The PDK used here is IHP SG13G2 with a modified .lib file: the timing, capacitance and power values were changed, while the .lef, .gds and wire RC files are unchanged. All results below are for the modified .lib, and differ from what the original PDK gives.

$ cat src/rtl/bpi_flash_pkg.sv
// Shared encodings for the BPI flash command sequencer: op codes, FSM states
// and the Intel/Micron-style command bytes written to the flash.
package bpi_flash_pkg;

  typedef enum logic [1:0] {
    OP_PROGRAM = 2'd0,
    OP_ERASE   = 2'd1,
    OP_UNLOCK  = 2'd2,
    OP_RSVD    = 2'd3
  } op_t;

  typedef enum logic [3:0] {
    ST_IDLE,
    ST_WR1,
    ST_WR2,
    ST_TO_RD,
    ST_POLL_REQ,
    ST_POLL_WAIT,
    ST_TO_WR,
    ST_CLR,
    ST_ARRAY,
    ST_RESP
  } state_t;

  localparam logic [7:0] CMD_PROGRAM    = 8'h40;
  localparam logic [7:0] CMD_ERASE      = 8'h20;
  localparam logic [7:0] CMD_CONFIRM    = 8'hD0;
  localparam logic [7:0] CMD_UNLOCK     = 8'h60;
  localparam logic [7:0] CMD_CLR_STATUS = 8'h50;
  localparam logic [7:0] CMD_READ_ARRAY = 8'hFF;
  localparam logic [7:0] SR_READY       = 8'h80;

endpackage

$ cat src/rtl/bpi_flash_cmd_seq.sv
// Sequences program / block-erase / block-unlock commands onto a BPI flash
// controller, polls the status register, then restores read-array mode.
module bpi_flash_cmd_seq
  import bpi_flash_pkg::*;
#(
  parameter int C_MEM_WIDTH  = 16,
  parameter int C_ADDR_WIDTH = 26,
  parameter int C_POLL_LIMIT = 4194304
) (
  input  logic                    clk,
  input  logic                    rst_n,
  input  logic [1:0]              cmd_op,
  input  logic [C_ADDR_WIDTH-1:0] cmd_addr,
  input  logic [C_MEM_WIDTH-1:0]  cmd_data,
  input  logic                    cmd_valid,
  output logic                    cmd_ready,
  output logic [7:0]              rsp_status,
  output logic                    rsp_error,
  output logic                    rsp_valid,
  input  logic                    rsp_ready,
  output logic                    mode,
  output logic [C_MEM_WIDTH-1:0]  wr_tdata,
  output logic [C_ADDR_WIDTH-1:0] wr_tdest,
  output logic                    wr_tvalid,
  input  logic                    wr_tready,
  output logic [C_ADDR_WIDTH-1:0] rd_tdata,
  output logic                    rd_tvalid,
  input  logic                    rd_tready,
  input  logic [C_MEM_WIDTH-1:0]  rdata,
  input  logic                    rdata_valid,
  output logic [3:0]              dbg_state
);

  localparam int POLL_W = $clog2(C_POLL_LIMIT + 1);
  localparam logic [POLL_W-1:0] POLL_LAST = POLL_W'(C_POLL_LIMIT - 1);

  // All streams use valid/ready: a beat transfers on the rising edge where both
  // are high; valid and payload never change while valid is high and ready low.
  state_t                  state, state_n;
  op_t                     op_q;
  logic [C_ADDR_WIDTH-1:0] addr_q;
  logic [C_MEM_WIDTH-1:0]  data_q;
  logic [7:0]              status_q;
  logic                    err_q;
  logic [POLL_W-1:0]       poll_cnt;
  logic                    mode_q, mode_n;
  logic [1:0]              settle;
  logic                    run_q;
  logic                    accept, wr_fire, rd_fire, last_poll;
  logic                    unused_rdata;

  assign accept       = cmd_valid & cmd_ready;
  assign wr_fire      = wr_tvalid & wr_tready;
  assign rd_fire      = rd_tvalid & rd_tready;
  assign last_poll    = (poll_cnt == POLL_LAST);
  assign unused_rdata = ^rdata;

  always_ff @(posedge clk) begin
    if (!rst_n) state <= ST_IDLE;
    else        state <= state_n;
  end

  always_comb begin
    state_n = state;
    case (state)
      ST_IDLE:      if (accept) state_n = (op_t'(cmd_op) == OP_RSVD) ? ST_RESP : ST_WR1;
      ST_WR1:       if (wr_fire) state_n = ST_WR2;
      ST_WR2:       if (wr_fire) state_n = (op_q == OP_UNLOCK) ? ST_TO_WR : ST_TO_RD;
      ST_TO_RD:     if (settle == 2'd0) state_n = ST_POLL_REQ;
      ST_POLL_REQ:  if (rd_fire) state_n = ST_POLL_WAIT;
      ST_POLL_WAIT: if (rdata_valid) state_n = (rdata[7] || last_poll) ? ST_TO_WR : ST_POLL_REQ;
      ST_TO_WR:     if (settle == 2'd0) state_n = ST_CLR;
      ST_CLR:       if (wr_fire) state_n = ST_ARRAY;
      ST_ARRAY:     if (wr_fire) state_n = ST_RESP;
      ST_RESP:      if (rsp_ready) state_n = ST_IDLE;
      default:      state_n = ST_IDLE;
    endcase
    // Bus direction follows the state being entered; RESP keeps whatever it had.
    mode_n = mode_q;
    case (state_n)
      ST_WR1, ST_WR2, ST_TO_WR, ST_CLR, ST_ARRAY: mode_n = 1'b1;
      ST_RESP:                                    mode_n = mode_q;
      default:                                    mode_n = 1'b0;
    endcase
  end

  always_comb begin
    cmd_ready  = (state == ST_IDLE) && run_q;
    rsp_valid  = (state == ST_RESP);
    rsp_status = status_q;
    rsp_error  = err_q;
    mode       = mode_q;
    dbg_state  = state;
    wr_tvalid  = 1'b0;
    wr_tdata   = '0;
    wr_tdest   = '0;
    rd_tvalid  = 1'b0;
    rd_tdata   = '0;
    case (state)
      ST_WR1: begin
        wr_tvalid = (settle == 2'd0);
        wr_tdest  = addr_q;
        case (op_q)
          OP_ERASE:  wr_tdata = C_MEM_WIDTH'(CMD_ERASE);
          OP_UNLOCK: wr_tdata = C_MEM_WIDTH'(CMD_UNLOCK);
          default:   wr_tdata = C_MEM_WIDTH'(CMD_PROGRAM);
        endcase
      end
      ST_WR2: begin
        wr_tvalid = (settle == 2'd0);
        wr_tdest  = addr_q;
        wr_tdata  = (op_q == OP_PROGRAM) ? data_q : C_MEM_WIDTH'(CMD_CONFIRM);
      end
      ST_CLR: begin
        wr_tvalid = (settle == 2'd0);
        wr_tdest  = addr_q;
        wr_tdata  = C_MEM_WIDTH'(CMD_CLR_STATUS);
      end
      ST_ARRAY: begin
        wr_tvalid = (settle == 2'd0);
        wr_tdest  = addr_q;
        wr_tdata  = C_MEM_WIDTH'(CMD_READ_ARRAY);
      end
      ST_POLL_REQ: begin
        rd_tvalid = (settle == 2'd0);
        rd_tdata  = addr_q;
      end
      default: ;
    endcase
  end

  // settle: 2 idle cycles after a bus turnaround, 1 idle cycle after each write beat.
  always_ff @(posedge clk) begin
    if (!rst_n) begin
      op_q     <= OP_PROGRAM;
      addr_q   <= '0;
      data_q   <= '0;
      status_q <= '0;
      err_q    <= 1'b0;
      poll_cnt <= '0;
      mode_q   <= 1'b0;
      settle   <= 2'd0;
      run_q    <= 1'b0;
    end else begin
      run_q  <= 1'b1;
      mode_q <= mode_n;
      if (mode_n != mode_q)   settle <= 2'd2;
      else if (wr_fire)       settle <= 2'd1;
      else if (settle != 2'd0) settle <= settle - 2'd1;
      if (accept) begin
        op_q     <= op_t'(cmd_op);
        addr_q   <= cmd_addr;
        data_q   <= cmd_data;
        status_q <= '0;
        err_q    <= (op_t'(cmd_op) == OP_RSVD);
        poll_cnt <= '0;
      end
      if (state == ST_WR2 && wr_fire && op_q == OP_UNLOCK) begin
        status_q <= SR_READY;
        err_q    <= 1'b0;
      end
      if (state == ST_POLL_WAIT && rdata_valid) begin
        status_q <= rdata[7:0];
        poll_cnt <= poll_cnt + POLL_W'(1);
        if (rdata[7])       err_q <= |rdata[5:1];
        else if (last_poll) err_q <= 1'b1;
      end
    end
  end

endmodule

$ cat config.mk
export PLATFORM = ihp-sg13g2
export DESIGN_NAME = bpi_flash_cmd_seq
export DESIGN_NICKNAME = d
export VERILOG_FILES = /design/src/rtl/bpi_flash_pkg.sv /design/src/rtl/bpi_flash_cmd_seq.sv
export SDC_FILE = /design/constraint.sdc
export NUM_CORES = 1
export LEC_CHECK = 0
export ABC_AREA = 1
export BUFFER_PORTS_ARGS = -buffer_cell sg13g2_buf_2
export CAP_MARGIN = 20
export CORE_MARGIN = 25
export CORE_UTILIZATION = 55
export CTS_BUF_LIST = sg13g2_buf_8
export DETAILED_ROUTE_END_ITERATION = 7
export LIB_FILES = /design/modified/sg13g2_stdcell_typ_1p20V_25C.lib
export PLACE_DENSITY = 0.86
export SLEW_MARGIN = 25
export SYNTH_ARGS = -nofsm -noshare
export SYNTH_HDL_FRONTEND = slang
export SYNTH_SLANG_ARGS = --single-unit
export TNS_END_PERCENT = 100
$ cat constraint.sdc
create_clock -name clk -period 5.3 [get_ports clk]
set_clock_uncertainty 0.05 [all_clocks]
set_input_delay 0.53 -clock clk [delete_from_list [all_inputs] [get_ports clk]]
set_output_delay 0.53 -clock clk [all_outputs]
set_load 0.03 [all_outputs]
$ cat ihp-sg13g2_excerpts/config.mk
# From ihp-sg13g2/config.mk (excerpt)
# A value set with ?= is a default, which the design's own settings replace.
export DONT_USE_CELLS += \
sg13g2_lgcp_1 \
sg13g2_sighold \
sg13g2_slgcp_1 \
sg13g2_dfrbp_2
export IO_PLACER_V ?= Metal2
export IO_PLACER_H ?= Metal3
export MIN_ROUTING_LAYER    ?= Metal2
export MAX_ROUTING_LAYER    ?= Metal5
$ cat ihp-sg13g2_excerpts/tech.lef
# From ihp-sg13g2/lef/sg13g2_tech.lef (excerpt)
LAYER Metal1
  TYPE ROUTING ;
  DIRECTION HORIZONTAL ;
  PITCH 0.42 ;
  WIDTH 0.16 ;
END Metal1
LAYER Metal2
  TYPE ROUTING ;
  DIRECTION VERTICAL ;
  PITCH 0.48 ;
  WIDTH 0.20 ;
END Metal2
LAYER Metal3
  TYPE ROUTING ;
  DIRECTION HORIZONTAL ;
  PITCH 0.42 ;
  WIDTH 0.20 ;
END Metal3
LAYER Metal4
  TYPE ROUTING ;
  DIRECTION VERTICAL ;
  PITCH 0.48 ;
  WIDTH 0.20 ;
END Metal4
LAYER Metal5
  TYPE ROUTING ;
  DIRECTION HORIZONTAL ;
  PITCH 0.42 ;
  WIDTH 0.20 ;
END Metal5
# From ihp-sg13g2/lef/sg13g2_stdcell.lef (excerpt)
SITE CoreSite
  CLASS CORE ;
  SIZE 0.48 BY 3.78 ;
END CoreSite
$ cat ihp-sg13g2_excerpts/setRC.tcl
# From ihp-sg13g2/setRC.tcl (excerpt)
# Resistance in kohm and capacitance in pF, per um of wire. Final timing uses extracted values instead.
set_layer_rc -layer Metal2 -resistance 2.53519E-03 -capacitance 1.69121E-04
set_layer_rc -layer Metal3 -resistance 1.54329E-03 -capacitance 1.82832E-04
set_layer_rc -layer Metal4 -resistance 6.31424E-04 -capacitance 1.66454E-04
set_layer_rc -layer Metal5 -resistance 6.84051E-04 -capacitance 8.57431E-05
set_wire_rc -signal -resistance 2.07259E-03 -capacitance 1.73072E-04
set_wire_rc -clock -resistance 2.48603E-03 -capacitance 1.44812E-04
$ cat ihp-sg13g2_excerpts/modified/cells.lib
/* modified .lib: these are not the original PDK's values */
/* An excerpt, not the whole library; the values are the modified ones that the flow read. It holds,
   for a selection of cell families, the type with the most total area after synthesis (run 1). It
   also covers part of the worst setup path after layout (run 1). Delay tables are given for some
   arcs of that path, cut to the rows and columns near its slews and loads. Further tables are
   examples, with their first few index points only. Everything else is left out. */
/* /design/modified/sg13g2_stdcell_typ_1p20V_25C.lib (modified) */
library (sg13g2_stdcell_typ_1p20V_25C) {
  delay_model : table_lookup;
  capacitive_load_unit (1,pf);
  leakage_power_unit : "1pW";
  time_unit : "1ns";
  voltage_unit : "1V";
  nom_voltage : 1.2;
  power_lut_template (POWER_7x7ds1) {
    variable_1 : input_transition_time;
    variable_2 : total_output_net_capacitance;
  }
  lu_table_template (TIMING_DELAY_7x7ds1) {
    variable_1 : input_net_transition;
    variable_2 : total_output_net_capacitance;
  }
  power_lut_template (passive_POWER_7x1ds1) {
    variable_1 : input_transition_time;
  }
  cell (sg13g2_a21oi_1) {
    area : 9.072;
    cell_leakage_power : 103.029;
    pin (Y) {
      direction : "output";
      function : "!((A1*A2)+B1)";
      timing () {
        related_pin : "A1";
        timing_sense : negative_unate;
        timing_type : combinational;
        cell_rise (TIMING_DELAY_7x7ds1) {
          index_1 ("0.0186, 0.0966");
          index_2 ("0.001, 0.0234");
          values ( \
            "0.0511321, 0.194786", \
            "0.0791861, 0.230167" \
          );
        }
      }
    }
    pin (A1) {
      direction : "input";
      capacitance : 0.00256183;
    }
    pin (A2) {
      direction : "input";
      capacitance : 0.00259207;
    }
    pin (B1) {
      direction : "input";
      capacitance : 0.00244655;
    }
  }
  cell (sg13g2_and3_1) {
    area : 12.7008;
    cell_leakage_power : 112.93;
    pin (X) {
      direction : "output";
      function : "(A*B*C)";
      timing () {
        related_pin : "A";
        timing_sense : positive_unate;
        timing_type : combinational;
        cell_rise (TIMING_DELAY_7x7ds1) {
          index_1 ("0.0186, 0.0966, 0.174");
          index_2 ("0.001, 0.0234");
          values ( \
            "0.140245, 0.258192", \
            "0.189852, 0.308596", \
            "0.225964, 0.347103" \
          );
        }
      }
    }
    pin (A) {
      direction : "input";
      capacitance : 0.00187643;
    }
    pin (B) {
      direction : "input";
      capacitance : 0.00186066;
    }
    pin (C) {
      direction : "input";
      capacitance : 0.00186664;
    }
  }
  cell (sg13g2_buf_1) {
    area : 7.2576;
    cell_leakage_power : 54.0553;
    pin (X) {
      direction : "output";
      function : "A";
      timing () {
        related_pin : "A";
        timing_sense : positive_unate;
        timing_type : combinational;
        cell_rise (TIMING_DELAY_7x7ds1) {
          index_1 ("0.0186, 0.0966");
          index_2 ("0.001, 0.0234, 0.039");
          values ( \
            "0.053677, 0.12454, 0.171602", \
            "0.0896122, 0.161166, 0.208305" \
          );
        }
      }
    }
    pin (A) {
      direction : "input";
      capacitance : 0.00199178;
    }
  }
  cell (sg13g2_dfrbpq_1) {
    area : 48.9888;
    cell_leakage_power : 245.048;
    pin (Q) {
      direction : "output";
      function : "IQ";
      timing () {
        related_pin : "CLK";
        timing_sense : non_unate;
        timing_type : rising_edge;
        cell_rise (TIMING_DELAY_7x7ds1) {
          index_1 ("0.0186, 0.0966, 0.174");
          index_2 ("0.001, 0.0234");
          values ( \
            "0.168817, 0.23928", \
            "0.209394, 0.280478", \
            "0.237116, 0.30807" \
          );
        }
      }
    }
    pin (CLK) {
      direction : "input";
      capacitance : 0.00304665;
      internal_power () {
        rise_power (passive_POWER_7x1ds1) {
          index_1 ("0.0186, 0.0966, 0.174");
          values ( \
            "0.00905838, 0.00874161, 0.00876326" \
          );
        }
      }
    }
    pin (D) {
      direction : "input";
      capacitance : 0.00156158;
    }
    pin (RESET_B) {
      direction : "input";
      capacitance : 0.00559533;
    }
    ff (IQ,IQN) {
      clear : "RESET_B'";
      clocked_on : "CLK";
      next_state : "D";
    }
  }
  cell (sg13g2_inv_1) {
    area : 5.4432;
    cell_leakage_power : 38.432;
    pin (Y) {
      direction : "output";
      function : "!(A)";
      timing () {
        related_pin : "A";
        timing_sense : negative_unate;
        timing_type : combinational;
        cell_rise (TIMING_DELAY_7x7ds1) {
          index_1 ("0.0186, 0.0966, 0.174");
          index_2 ("0.001, 0.0234");
          values ( \
            "0.0205647, 0.0848969", \
            "0.0398334, 0.127379", \
            "0.0494593, 0.16103" \
          );
        }
      }
    }
    pin (A) {
      direction : "input";
      capacitance : 0.00206456;
    }
  }
  cell (sg13g2_nand2_1) {
    area : 7.2576;
    cell_leakage_power : 38.9979;
    pin (Y) {
      direction : "output";
      function : "!(A*B)";
    }
    pin (A) {
      direction : "input";
      capacitance : 0.00239532;
    }
    pin (B) {
      direction : "input";
      capacitance : 0.00247184;
    }
  }
  cell (sg13g2_nand2_2) {
    area : 10.8864;
    pin (Y) {
      direction : "output";
      function : "!(A*B)";
      timing () {
        related_pin : "A";
        timing_sense : negative_unate;
        timing_type : combinational;
        cell_rise (TIMING_DELAY_7x7ds1) {
          index_1 ("0.0186, 0.0966, 0.174");
          index_2 ("0.001, 0.0468");
          values ( \
            "0.0228982, 0.0970963", \
            "0.0436485, 0.144874", \
            "0.0536747, 0.182519" \
          );
        }
        cell_fall (TIMING_DELAY_7x7ds1) {
          index_1 ("0.0186, 0.0966, 0.174");
          index_2 ("0.001, 0.0468");
          values ( \
            "0.0310901, 0.143905", \
            "0.0545039, 0.190271", \
            "0.0677145, 0.230544" \
          );
        }
      }
    }
    pin (A) {
      direction : "input";
      capacitance : 0.00464104;
    }
    pin (B) {
      direction : "input";
      capacitance : 0.0047419;
    }
  }
  cell (sg13g2_nand3_1) {
    area : 9.072;
    pin (Y) {
      direction : "output";
      function : "!(A*B*C)";
      timing () {
        related_pin : "A";
        timing_sense : negative_unate;
        timing_type : combinational;
        cell_rise (TIMING_DELAY_7x7ds1) {
          index_1 ("0.174, 0.3294, 0.6408");
          index_2 ("0.001, 0.0234, 0.039");
          values ( \
            "0.0683676, 0.186506, 0.24225", \
            "0.0856446, 0.246112, 0.316073", \
            "0.105025, 0.332352, 0.426637" \
          );
        }
      }
    }
    pin (A) {
      direction : "input";
      capacitance : 0.00239021;
    }
    pin (B) {
      direction : "input";
      capacitance : 0.00249788;
    }
    pin (C) {
      direction : "input";
      capacitance : 0.00247271;
    }
  }
  cell (sg13g2_nand4_1) {
    area : 10.8864;
    pin (Y) {
      direction : "output";
      function : "!(A*B*C*D)";
      timing () {
        related_pin : "A";
        timing_sense : negative_unate;
        timing_type : combinational;
        cell_fall (TIMING_DELAY_7x7ds1) {
          index_1 ("0.0966, 0.174");
          index_2 ("0.001, 0.0234");
          values ( \
            "0.0932779, 0.301841", \
            "0.113907, 0.339074" \
          );
        }
      }
    }
    pin (A) {
      direction : "input";
      capacitance : 0.00238295;
    }
    pin (B) {
      direction : "input";
      capacitance : 0.00249858;
    }
    pin (C) {
      direction : "input";
      capacitance : 0.00251413;
    }
    pin (D) {
      direction : "input";
      capacitance : 0.00248945;
    }
  }
  cell (sg13g2_nor2_1) {
    area : 7.2576;
    cell_leakage_power : 48.0956;
    pin (Y) {
      direction : "output";
      function : "!(A+B)";
      internal_power () {
        related_pin : "B";
        rise_power (POWER_7x7ds1) {
          index_1 ("0.0186, 0.0966, 0.174");
          index_2 ("0.001, 0.0234, 0.039");
          values ( \
            "0.00130969, 0.00155465, 0.00155612", \
            "0.00126078, 0.00140614, 0.00142697", \
            "0.00135113, 0.00139317, 0.00140434" \
          );
        }
      }
    }
    pin (A) {
      direction : "input";
      capacitance : 0.00261498;
    }
    pin (B) {
      direction : "input";
      capacitance : 0.00251039;
    }
  }
  cell (sg13g2_nor3_2) {
    area : 16.3296;
    pin (Y) {
      direction : "output";
      function : "!(A+B+C)";
      timing () {
        related_pin : "C";
        timing_sense : negative_unate;
        timing_type : combinational;
        cell_rise (TIMING_DELAY_7x7ds1) {
          index_1 ("0.0186, 0.0966, 0.174, 0.3294, 0.6408");
          index_2 ("0.001, 0.0468");
          values ( \
            "0.0527796, 0.28902", \
            "0.0792612, 0.322436", \
            "0.0955219, 0.357331", \
            "0.117862, 0.425001", \
            "0.150147, 0.535695" \
          );
        }
      }
    }
    pin (A) {
      direction : "input";
      capacitance : 0.00495333;
    }
    pin (B) {
      direction : "input";
      capacitance : 0.00494655;
    }
    pin (C) {
      direction : "input";
      capacitance : 0.00479179;
    }
  }
  cell (sg13g2_o21ai_1) {
    area : 9.072;
    cell_leakage_power : 69.652;
    pin (Y) {
      direction : "output";
      function : "!((A1+A2)*B1)";
      timing () {
        related_pin : "A1";
        timing_sense : negative_unate;
        timing_type : combinational;
        cell_rise (TIMING_DELAY_7x7ds1) {
          index_1 ("0.0186, 0.0966, 0.174");
          index_2 ("0.001, 0.0234");
          values ( \
            "0.0755309, 0.252699", \
            "0.107744, 0.289316", \
            "0.128689, 0.320654" \
          );
        }
      }
      internal_power () {
        related_pin : "B1";
        rise_power (POWER_7x7ds1) {
          index_1 ("0.0186, 0.0966, 0.174");
          index_2 ("0.001, 0.0234");
          values ( \
            "0.000932116, 0.00121478", \
            "0.000847703, 0.00108487", \
            "0.000929313, 0.00100525" \
          );
        }
      }
    }
    pin (A1) {
      direction : "input";
      capacitance : 0.00340527;
    }
    pin (A2) {
      direction : "input";
      capacitance : 0.00337401;
    }
    pin (B1) {
      direction : "input";
      capacitance : 0.00324173;
    }
  }
  cell (sg13g2_or2_1) {
    area : 9.072;
    cell_leakage_power : 55.1496;
    pin (X) {
      direction : "output";
      function : "(A+B)";
      timing () {
        related_pin : "A";
        timing_sense : positive_unate;
        timing_type : combinational;
        cell_rise (TIMING_DELAY_7x7ds1) {
          index_1 ("0.0186, 0.0966, 0.174");
          index_2 ("0.001, 0.0234");
          values ( \
            "0.0839864, 0.182288", \
            "0.13936, 0.238442", \
            "0.175071, 0.275447" \
          );
        }
      }
    }
    pin (A) {
      direction : "input";
      capacitance : 0.00202437;
    }
    pin (B) {
      direction : "input";
      capacitance : 0.00188364;
    }
  }
  cell (sg13g2_tiehi) {
    area : 7.2576;
    cell_leakage_power : 54.5821;
    pin (L_HI) {
      direction : "output";
      function : "1";
    }
  }
  cell (sg13g2_xnor2_1) {
    area : 14.5152;
    cell_leakage_power : 97.3835;
    pin (Y) {
      direction : "output";
      function : "!(A^B)";
      timing () {
        related_pin : "B";
        timing_sense : non_unate;
        timing_type : combinational;
        cell_rise (TIMING_DELAY_7x7ds1) {
          index_1 ("0.0186, 0.0966, 0.174");
          index_2 ("0.001, 0.0234");
          values ( \
            "0.0443116, 0.169397", \
            "0.0709128, 0.20325", \
            "0.0875959, 0.235467" \
          );
        }
      }
    }
    pin (A) {
      direction : "input";
      capacitance : 0.00528448;
    }
    pin (B) {
      direction : "input";
      capacitance : 0.00478301;
    }
  }
}
# results with the modified .lib
# Use of the excerpt's cells after synthesis (run 1)
[synth_cells_by_type]
columns = ["lib_cell", "count", "total_area_um2"]
rows = [
  ["dfrbpq_1", 84, 4115.1],
  ["nor2_1", 95, 689.5],
  ["o21ai_1", 63, 571.5],
  ["inv_1", 94, 511.7],
  ["a21oi_1", 55, 499.0],
  ["nand2_1", 61, 442.7],
  ["buf_1", 30, 217.7],
  ["nand3_1", 13, 117.9],
  ["nor3_2", 5, 81.6],
  ["nand4_1", 5, 54.4],
  ["nand2_2", 2, 21.8],
  ["xnor2_1", 1, 14.5],
  ["and3_1", 1, 12.7],
  ["or2_1", 1, 9.1],
  ["tiehi", 1, 7.3],
  ["types not in the excerpt (8)", 46, 536.7],
  ["all cells", 557, 7903.2],
]

# Cell delays on the worst setup path of the routed design (run 1)
# Loads are pin plus wire capacitance. Wire resistance can move a delay away from a plain table lookup.
[layout_path_start]
path_type = "reg2reg"
launch_clock_arrival_ns = 0.2293
[layout_path_arcs]
columns = ["lib_cell", "pins", "edges", "input_wire_delay_ns", "input_slew_ns", "fanout", "output_load_pF", "arc_delay_ns"]
rows = [
  ["dfrbpq_1", "CLK->Q", "rise->rise", 0.0000, 0.0327, 4, 0.0203, 0.2368],
  ["nand2_2", "A->Y", "rise->fall", 0.0002, 0.0968, 4, 0.0210, 0.1137],
  ["nor3_2", "C->Y", "fall->rise", 0.0003, 0.0928, 2, 0.0091, 0.1209],
  ["nand4_1", "A->Y", "rise->fall", 0.0001, 0.1142, 4, 0.0178, 0.2574],
  ["nor3_2", "C->Y", "fall->rise", 0.0002, 0.2551, 2, 0.0094, 0.1596],
  ["nand4_1", "A->Y", "rise->fall", 0.0001, 0.1413, 3, 0.0123, 0.2154],
  ["nor3_2", "C->Y", "fall->rise", 0.0001, 0.2027, 4, 0.0154, 0.1848],
  ["nand4_1", "A->Y", "rise->fall", 0.0001, 0.1699, 3, 0.0131, 0.2337],
  ["nor3_2", "C->Y", "fall->rise", 0.0002, 0.2102, 4, 0.0133, 0.1740],
  ["nand4_1", "A->Y", "rise->fall", 0.0001, 0.1577, 3, 0.0125, 0.2232],
  ["nand3_1", "A->Y", "fall->rise", 0.0001, 0.2015, 4, 0.0150, 0.1496],
  ["nand2_1", "A->Y", "rise->fall", 0.0001, 0.1196, 1, 0.0047, 0.0854],
  ["nand2_1", "A->Y", "fall->rise", 0.0000, 0.0865, 1, 0.0035, 0.0562],
  ["nand2_1", "A->Y", "rise->fall", 0.0000, 0.0423, 1, 0.0058, 0.0656],
  ["nand2_2", "A->Y", "fall->rise", 0.0000, 0.0567, 2, 0.0067, 0.0440],
  ["nand2_1", "A->Y", "rise->fall", 0.0000, 0.0410, 1, 0.0064, 0.0680],
  ["xnor2_1", "B->Y", "fall->rise", 0.0001, 0.0569, 2, 0.0072, 0.0930],
  ["nor2b_1", "B_N->Y", "rise->rise", 0.0001, 0.0854, 1, 0.0018, 0.1203],
]
[layout_path_end]
t_arrival_ns = 2.8327
required_ns = 5.3575
path_slack_ns = 2.5248

# results with the modified .lib
==> flow_summary.ini, run 1 <==
[outcome]
outcome = complete, but fails checks
violations = fanout limit

[timing]
setup_viol = 0
drv_fanout = 1
worst_slew_pin_slew_ns = 0.371
rsz0062_at_grt = false
drv_slew = 0
fmax_mhz = 360
final.min_clock_period_ns = 2.78
finalHoldViolCount = 0
slew_headroom = 0.852
worst_hold_slack_ns = 0.259
setup_tns_ns = 0
finalCritPeriodShare = 0.524

[detailed_routing]
drtPass1Iterations = 4
dr_wl_metal3_um = 8010
wl_um = 18800
drt-wirelength-per-cell_um = 22.8
dr.first_iter.drc_count = 258
vias_per_cell = 5.38
wl_metal2_um = 10100
wl_metal4_um = 604
drc = 0
ant_nets = 0
vias = 4420

[floorplanning]
die-area_um2 = 28900
n_tap_cell = 0
row_count = 31
core-area_um2 = 13900
start_util = 0.567
die_h_um = 170
ioPinCount = 153
die_w_um = 170

[critical_path]
crit_required_ns = 5.36
criticalPathCategory = flip-flop to flip-flop
slowest_delay_ns = 0.26
r2r_cells = 17
r2r_slack_ns = 2.52
critPathCaptureType = flip-flop
cp_cell_sequence = nand2_2 -> nor3_2 -> nand4_1 -> nor3_2 -> nand4_1 -> nor3_2 -> nand4_1 -> nor3_2 -> nand4_1 -> nand3_1 -> nand2_1 -> nand2_1 -> nand2_1 -> nand2_2 -> nand2_1 -> xnor2_1 -> nor2b_1
arrival_ns = 2.83
start_kind = flip-flop
worst_path_max_delay_cell = nand4_1
crit_fanout = 4

[clock_tree]
cts_max_level = 4
post_cts_resized = 0
cts_hold_buf = 0
postCtsSetupBuffers = 0
cts_sinks = 84
cts-buffers-inserted = 17
root_buffer = buf_8
path_clk_slew_ns = 0.04
clk_latency_ns = 0.24
cts_tree = built
ctsLongestPathBuffers = 2

[global_route]
grt_pass1_wl_um = 28100
grt_use_total = 0.0851
grt.overflow.total = 0
antenna_found_initial = 0
grt_max_degree = 17
grt_pass1_vias = 4260

[logic_synthesis]
yosys.area.top_type = dfrbpq_1
syn_inst = 557
ys_seq_area_frac = 0.521
avgSynthCellArea_um2 = 14.2
synth_top_area_share = 0.521
ys_top_cells_by_area = dfrbpq_1, nor2_1, o21ai_1
ys_warn_count = 1
synth.distinct_cells = 23
synth-seq-cells = 84
syn_area_um2 = 7900

[hold_path]
min_path_type = flip-flop to flip-flop
min_path_cells = 2

[layout]
instances_no_fill = 822
drive_above_1_share = 0.219
layout_commonest_cell = buf_2
layout_common_cells = buf_2, nor2_1, inv_1, dfrbpq_1, tiehi
antenna_cells = 0
fin_area_um2 = 10400
fin_nets = 879
syn_to_final_growth_pct = 31.2

[placed_design]
gp_routability_congestion = 0.597
dp.cells = 793
place_hpwl_um = 15500
placedInstanceArea_um2 = 9880
port_buffers = 144

[power]
ir_drop_v = 0.00406
p_leak_nw = 213
power_density_nw_per_um2 = 123

[job]
max_cap_violations = 0
==> per-layer routing <==
metal | global-route usage | vias up | share of wire
Metal5 | 0 | - | 0.00032
Metal4 | 0.00157 | 2 | 0.032
Metal3 | 0.129 | 140 | 0.43
Metal2 | 0.220 | 1960 | 0.54
Metal1 | - | 2318 | -
==> per-stage QoR <==
step	power [W]	setup slack, ns	util
2_1_floorplan	0.000827	2.88	-
3_3_place_gp	0.000872	2.76	0.708
3_5_place_dp	0.000879	2.57	0.708
4_1_cts	0.00128	2.57	0.743
5_1_grt	0.00133	2.22	0.743
6_report	0.00128	2.52	0.743
==> sequential cells by signal (all words and copies together) (netlist names) <==
signal and flops:
op_q 2, dbg_state 4, data_q 16, mode 1, run_q 1, poll_cnt 23
addr_q 26, settle 2, rsp_status 8, rsp_error 1
==> cell usage after synthesis <==
cell	n
a21o_1	1
a21oi_1	55
a221oi_1	15
a22oi_1	9
and3_1	1
buf_1	30
dfrbpq_1	84
inv_1	94
nand2_1	61
nand2_2	2
nand2b_1	2
nand3_1	13
nand3b_1	2
nand4_1	5
nor2_1	95
nor2b_1	4
nor3_1	7
nor3_2	5
nor4_1	6
o21ai_1	63
or2_1	1
tiehi	1
xnor2_1	1
==> critical path: cells and delay by family, from the launching register on <==
family        cells  cell delay, ns
xor+xnor          1            0.09
flops             1            0.24
simple gates     16            2.27
==> worst paths after layout <==
kind               start         end
max reg2reg  poll_cnt[0]   settle[0]
min           data_q[13]  data_q[13]
min reg2reg   data_q[13]  data_q[13]
max          poll_cnt[0]   settle[0]
==> power breakdown <==
part | switching (W) | internal, W | total (W)
Sequential | 0.00000697 | 0.000738 | 0.000745
Clock | 0.000171 | 0.000232 | 0.000404
Combinational | 0.0000921 | 0.0000371 | 0.000129
Total | 0.000270 | 0.00101 | 0.00128
==> cells by family (layout without fill, tap and decap cells) <==
kind of cell / count (synthesis) / count (layout) / synth area share
flops: 84 / 84 / 0.521
compound gates: 143 / 143 / 0.177
buf+inv: 124 / 306 / 0.0923
xor+xnor: 1 / 1 / 0.00184
other cells: 1 / 84 / 0.000918
simple gates: 204 / 204 / 0.207
==> layout make-up <==
| class | count | area [µm²] |
|---|---|---|
| Fill cell | 653 | 3580 |
| Timing Repair Buffer | 183 | 1590 |
| Multi-Input combinational cell | 348 | 3050 |
| Inverter | 94 | 512 |
| Sequential cell | 84 | 4120 |
| Tie cell | 84 | 610 |
| Clock buffer | 17 | 401 |
| Clock inverter | 12 | 87.1 |
(Power assumes the default switching activity.)
==> inputs of run 2 (changes only) <==
- CORE_UTILIZATION: 55 -> 53
- PLACE_DENSITY: 0.86 -> 0.83
- clock period: 5.3 -> 2.89 ns (I/O delays scaled with it)
# results with the modified .lib
==> flow_summary.ini, run 2 (synthesized netlist as in run 1, its figures left out) <==
[clock_tree]
ctsLongestPathBuffers = 2
cts-buffers-inserted = 17
cts_sinks = 84
cts_max_level = 4
path_clk_slew_ns = 0.03
post_cts_resized = 0
postCtsSetupBuffers = 0
root_buffer = buf_8
cts_hold_buf = 0
cts_tree = built
clk_latency_ns = 0.24

[critical_path]
r2r_slack_ns = 0.29
start_kind = flip-flop
rr_startpoint = dbg_state[2]
arrival_ns = 2.65
reg2reg_to = settle[0]
critPathCaptureType = flip-flop
crit_fanout = 8
criticalPathCategory = flip-flop to flip-flop
crit_required_ns = 2.94
r2r_cells = 18

[floorplanning]
ioPinCount = 153
die_w_um = 172
die-area_um2 = 29600
core-area_um2 = 14200
start_util = 0.555
n_tap_cell = 0
row_count = 31
die_h_um = 172

[detailed_routing]
wl_um = 18400
vias = 4376
drc = 0
wl_metal4_um = 693
wl_metal2_um = 9790
dr.first_iter.drc_count = 278
drt-wirelength-per-cell_um = 22.2
drtPass1Iterations = 4
vias_per_cell = 5.28
ant_nets = 0
dr_wl_metal3_um = 7920

[power]
power_density_nw_per_um2 = 225
ir_drop_v = 0.00353
p_seq_frac = 0.584
switching_share = 0.210
pwr-share-clk = 0.315
switching_power_w = 0.000492
combPwrFrac = 0.101
p_int_w = 0.00185
p_leak_nw = 228

[global_route]
antenna_found_initial = 0
grt_max_degree = 17
grt_pass1_vias = 4389
grt_use_total = 0.0839
grt_pass1_wl_um = 28400
grt.overflow.total = 0

[layout]
layout_commonest_cell = buf_2
top_regs = addr_q x26, poll_cnt x23, data_q x16
antenna_cells = 0
layout_common_cells = buf_2, nor2_1, inv_1, dfrbpq_1, tiehi
largest_reg_flops = 26
fin_nets = 886
drive_above_1_share = 0.217
largest-register = addr_q
syn_to_final_growth_pct = 31.8

[timing]
setup_tns_ns = 0
final.min_clock_period_ns = 2.60
slew_headroom = 0.865
finalWorstSetupSlack_ns = 0.292
worst_slew_pin_slew_ns = 0.338
finalHoldViolCount = 0
rsz0062_at_grt = false
drv_fanout = 1
drv_slew = 0
setup_viol = 0
fmax_mhz = 385
finalCritPeriodShare = 0.899

[hold_path]
holdPathEnd = op_q[1]
min-delay-start = cmd_op[1]
min_path_type = input pin to flip-flop
min_path_cells = 3

[outcome]
violations = fanout limit
outcome = complete, but fails checks

[job]
max_cap_violations = 0

[placed_design]
dp_slack_ns = 0.190
port_buffers = 144
place_hpwl_um = 15500
gp_routability_congestion = 0.575
## run 2: cell count changes in the layout (fill, tap and decap cells not counted)
cell	delta
buf_1	+7
## run 2: metal layers
metal / vias up / part of all wire / global-route usage
Metal5: - / 0.0015 / 0
Metal1: 2326 / - / -
Metal2: 1927 / 0.53 / 0.219
Metal3: 121 / 0.43 / 0.126
Metal4: 2 / 0.038 / 0.000614
## run 2: final cells by class
| cell class | instances | area, µm² |
|---|---|---|
| clock buffer | 17 | 401 |
| inverter | 94 | 512 |
| timing repair buffer | 190 | 1640 |
| clock inverter | 12 | 87.1 |
| tie | 84 | 610 |
| sequential | 84 | 4120 |
| fill | 677 | 3810 |
| multi-input combinational | 348 | 3050 |
## run 2: power by group through the flow
stage / sequential (W) / clock (W) / combinational (W)
2_1_floorplan: 0.00138 / 0 / 0.000136
3_3_place_gp: 0.00138 / 0 / 0.000223
3_5_place_dp: 0.00138 / 0 / 0.000231
4_1_cts: 0.00137 / 0.000758 / 0.000233
5_1_grt: 0.00137 / 0.000806 / 0.000266
6_report: 0.00137 / 0.000738 / 0.000235
## run 2: worst max-delay path, cell delays in order (launching register included)
cell and delay, ns:
dfrbpq_1 0.22, inv_1 0.04, nor2_1 0.08, inv_1 0.06, nor3_1 0.20, nor2_1 0.13
nand3_1 0.07, inv_1 0.11, nor2_1 0.12, nand2_1 0.16, nand2_1 0.09, nand2_1 0.09
nor4_1 0.25, nand3_1 0.24, o21ai_1 0.18, nand2_2 0.09, nand2_1 0.06, xnor2_1 0.10
nor2b_1 0.12
## run 2: metrics by stage
step           total power (W)  hold slack [ns]  area (µm²)   util  instances
2_1_floorplan          0.00152            0.231        8510      -        640
3_3_place_gp           0.00160            0.248        9910  0.696        797
3_5_place_dp           0.00161            0.251        9910  0.696        797
6_report               0.00234            0.185       10400  0.732        829
5_1_grt                0.00244            0.172       10400  0.732        829
4_1_cts                0.00236            0.171       10400  0.730        826
## run 2: worst max path at each step
| stage | start | to | cells after the start |
|---|---|---|---|
| 3_5_place_dp | poll_cnt[0] | settle[0] | 17 |
| 3_3_place_gp | poll_cnt[0] | settle[0] | 17 |
| 4_1_cts | poll_cnt[0] | settle[0] | 16 |
| 2_1_floorplan | dbg_state[2] | settle[0] | 18 |
| 6_report | dbg_state[2] | settle[0] | 18 |
| 5_1_grt | dbg_state[1] | settle[0] | 17 |
==> inputs of run 3 (changes only) <==
- REMOVE_ABC_BUFFERS: default -> 1
- TNS_END_PERCENT: 100 -> default
# results with the modified .lib
==> flow_summary.ini, run 3 (synthesized netlist as in run 1, its figures left out) <==
[outcome]
outcome = complete, but fails checks
violations = fanout limit

[layout]
largest_reg_flops = 26
top_regs = addr_q x26, poll_cnt x23, data_q x16
layout_common_cells = buf_2, nor2_1, inv_1, dfrbpq_1, tiehi
antenna_cells = 0
layout_commonest_cell = buf_2
syn_to_final_growth_pct = 32.5
fin_nets = 892
instances_no_fill = 835
drive_above_1_share = 0.218
largest-register = addr_q

[clock_tree]
cts_sinks = 84
root_buffer = buf_8
cts_tree = built
cts_hold_buf = 0
clk_latency_ns = 0.24
ctsLongestPathBuffers = 2
cts_max_level = 4
path_clk_slew_ns = 0.03
cts-buffers-inserted = 17

[placed_design]
place_hpwl_um = 16200
gp_routability_congestion = 0.569
port_buffers = 144
dp.cells = 800

[timing]
final.min_clock_period_ns = 2.65
finalCritPeriodShare = 0.918
drv_fanout = 1
slew_headroom = 0.863
setup_viol = 0
fmax_mhz = 377
drv_slew = 0
worst_slew_pin_slew_ns = 0.344
finalHoldViolCount = 0

[power]
p_total_w = 0.00235
ir_drop_v = 0.00455
power_density_nw_per_um2 = 225
p_leak_nw = 224

[floorplanning]
n_tap_cell = 0
die_h_um = 172
ioPinCount = 153
die_w_um = 172
row_count = 31
core-area_um2 = 14200
start_util = 0.555
die-area_um2 = 29600

[detailed_routing]
dr.first_iter.drc_count = 350
wl_um = 19300
drt-wirelength-per-cell_um = 23.2
vias_per_cell = 5.38
drc = 0
drtPass1Iterations = 5
vias = 4496
ant_nets = 0

[critical_path]
crit_fanout = 4
critPathCaptureType = flip-flop
criticalPathCategory = flip-flop to flip-flop
start_kind = flip-flop
r2r_cells = 18
arrival_ns = 2.70
reg2reg_to = settle[0]
crit_required_ns = 2.94
rr_startpoint = poll_cnt[0]
r2r_slack_ns = 0.24

[global_route]
grtUsagemetal2 = 0.234
metal3_usage = 0.127
busiest_layer = Metal2
grt_pass1_vias = 4383
grt_use_total = 0.0874
grt_max_degree = 17
antenna_found_initial = 0
grt_pass1_wl_um = 29500
grt.overflow.total = 0
use_metal4 = 0.000921

[hold_path]
min-delay-start = cmd_op[1]
min_path_type = input pin to flip-flop
holdPathEnd = op_q[1]
min_path_cells = 3

[job]
max_cap_violations = 0
==> run 3: cell count changes in the layout (fill, tap and decap cells not counted) <==
cell,delta
buf_2,+1
buf_1,+5
nor4_1,-1
nor4_2,+1
==> run 3: metal layers <==
| metal | part of all wire | wire length [µm] | vias to the layer above |
|---|---|---|---|
| Metal2 | 0.54 | 10500 | 2011 |
| Metal1 | - | - | 2341 |
| Metal3 | 0.41 | 7990 | 142 |
| Metal5 | 0.00021 | 4 | - |
| Metal4 | 0.043 | 828 | 2 |
==> run 3: critical path, cell delays in order, from the launching register on <==
cell      delay, ns
dfrbpq_1       0.23
nand2_2        0.10
nor3_2         0.10
nand4_1        0.20
nor3_2         0.15
nand4_1        0.15
buf_2          0.13
nor3_2         0.14
nand4_1        0.23
nor3_2         0.20
nand4_1        0.19
nand3_1        0.15
nand2_1        0.08
nand2_1        0.05
nand2_1        0.06
nand2_2        0.04
nand2_1        0.06
xnor2_1        0.09
nor2b_1        0.13
==> run 3: timing repair <==
| item | CTS | global route |
|---|---|---|
| gates resized for setup | 0 | 1 |
| setup buffers | 0 | 6 |
| endpoints found under the setup margin | 0 | 3 |
==> run 3: layout make-up <==
type                            instances  area (µm²)
Inverter                               94         512
Clock buffer                           17         401
Fill cell                             666        3760
Multi-Input combinational cell        348        3060
Tie cell                               84         610
Sequential cell                        84        4120
Clock inverter                         12        87.1
Timing Repair Buffer                  196        1690
==> run 3: where the power goes <==
| group | internal, W | total [W] | switching, W |
|---|---|---|---|
| logic | 0.0000695 | 0.000239 | 0.000170 |
| registers | 0.00135 | 0.00137 | 0.0000132 |
| clock network | 0.000426 | 0.000748 | 0.000321 |
==> run 3: worst max-delay path by stage <==
| stage | cells past startpoint | from | to |
|---|---|---|---|
| floorplan | 13 | dbg_state[1] | settle[0] |
| global placement | 17 | poll_cnt[0] | settle[0] |
| detailed placement | 17 | poll_cnt[0] | settle[0] |
| CTS | 17 | poll_cnt[0] | settle[0] |
| global route | 18 | poll_cnt[0] | settle[0] |
| finish | 18 | poll_cnt[0] | settle[0] |
==> run 3: through the flow <==
| stage | hold slack [ns] | utilization | worst slack, ns | cell area [µm²] | setup TNS (ns) |
|---|---|---|---|---|---|
| finish | 0.189 | 0.736 | 0.237 | 10500 | 0 |
| detailed placement | 0.249 | 0.698 | 0.156 | 9930 | 0 |
| global route | 0.175 | 0.736 | -0.00125 | 10500 | -0.00125 |
| global placement | 0.241 | 0.698 | 0.363 | 9930 | 0 |
| floorplan | 0.229 | - | -0.691 | 8290 | -8.31 |
| CTS | 0.180 | 0.732 | 0.120 | 10400 | 0 |
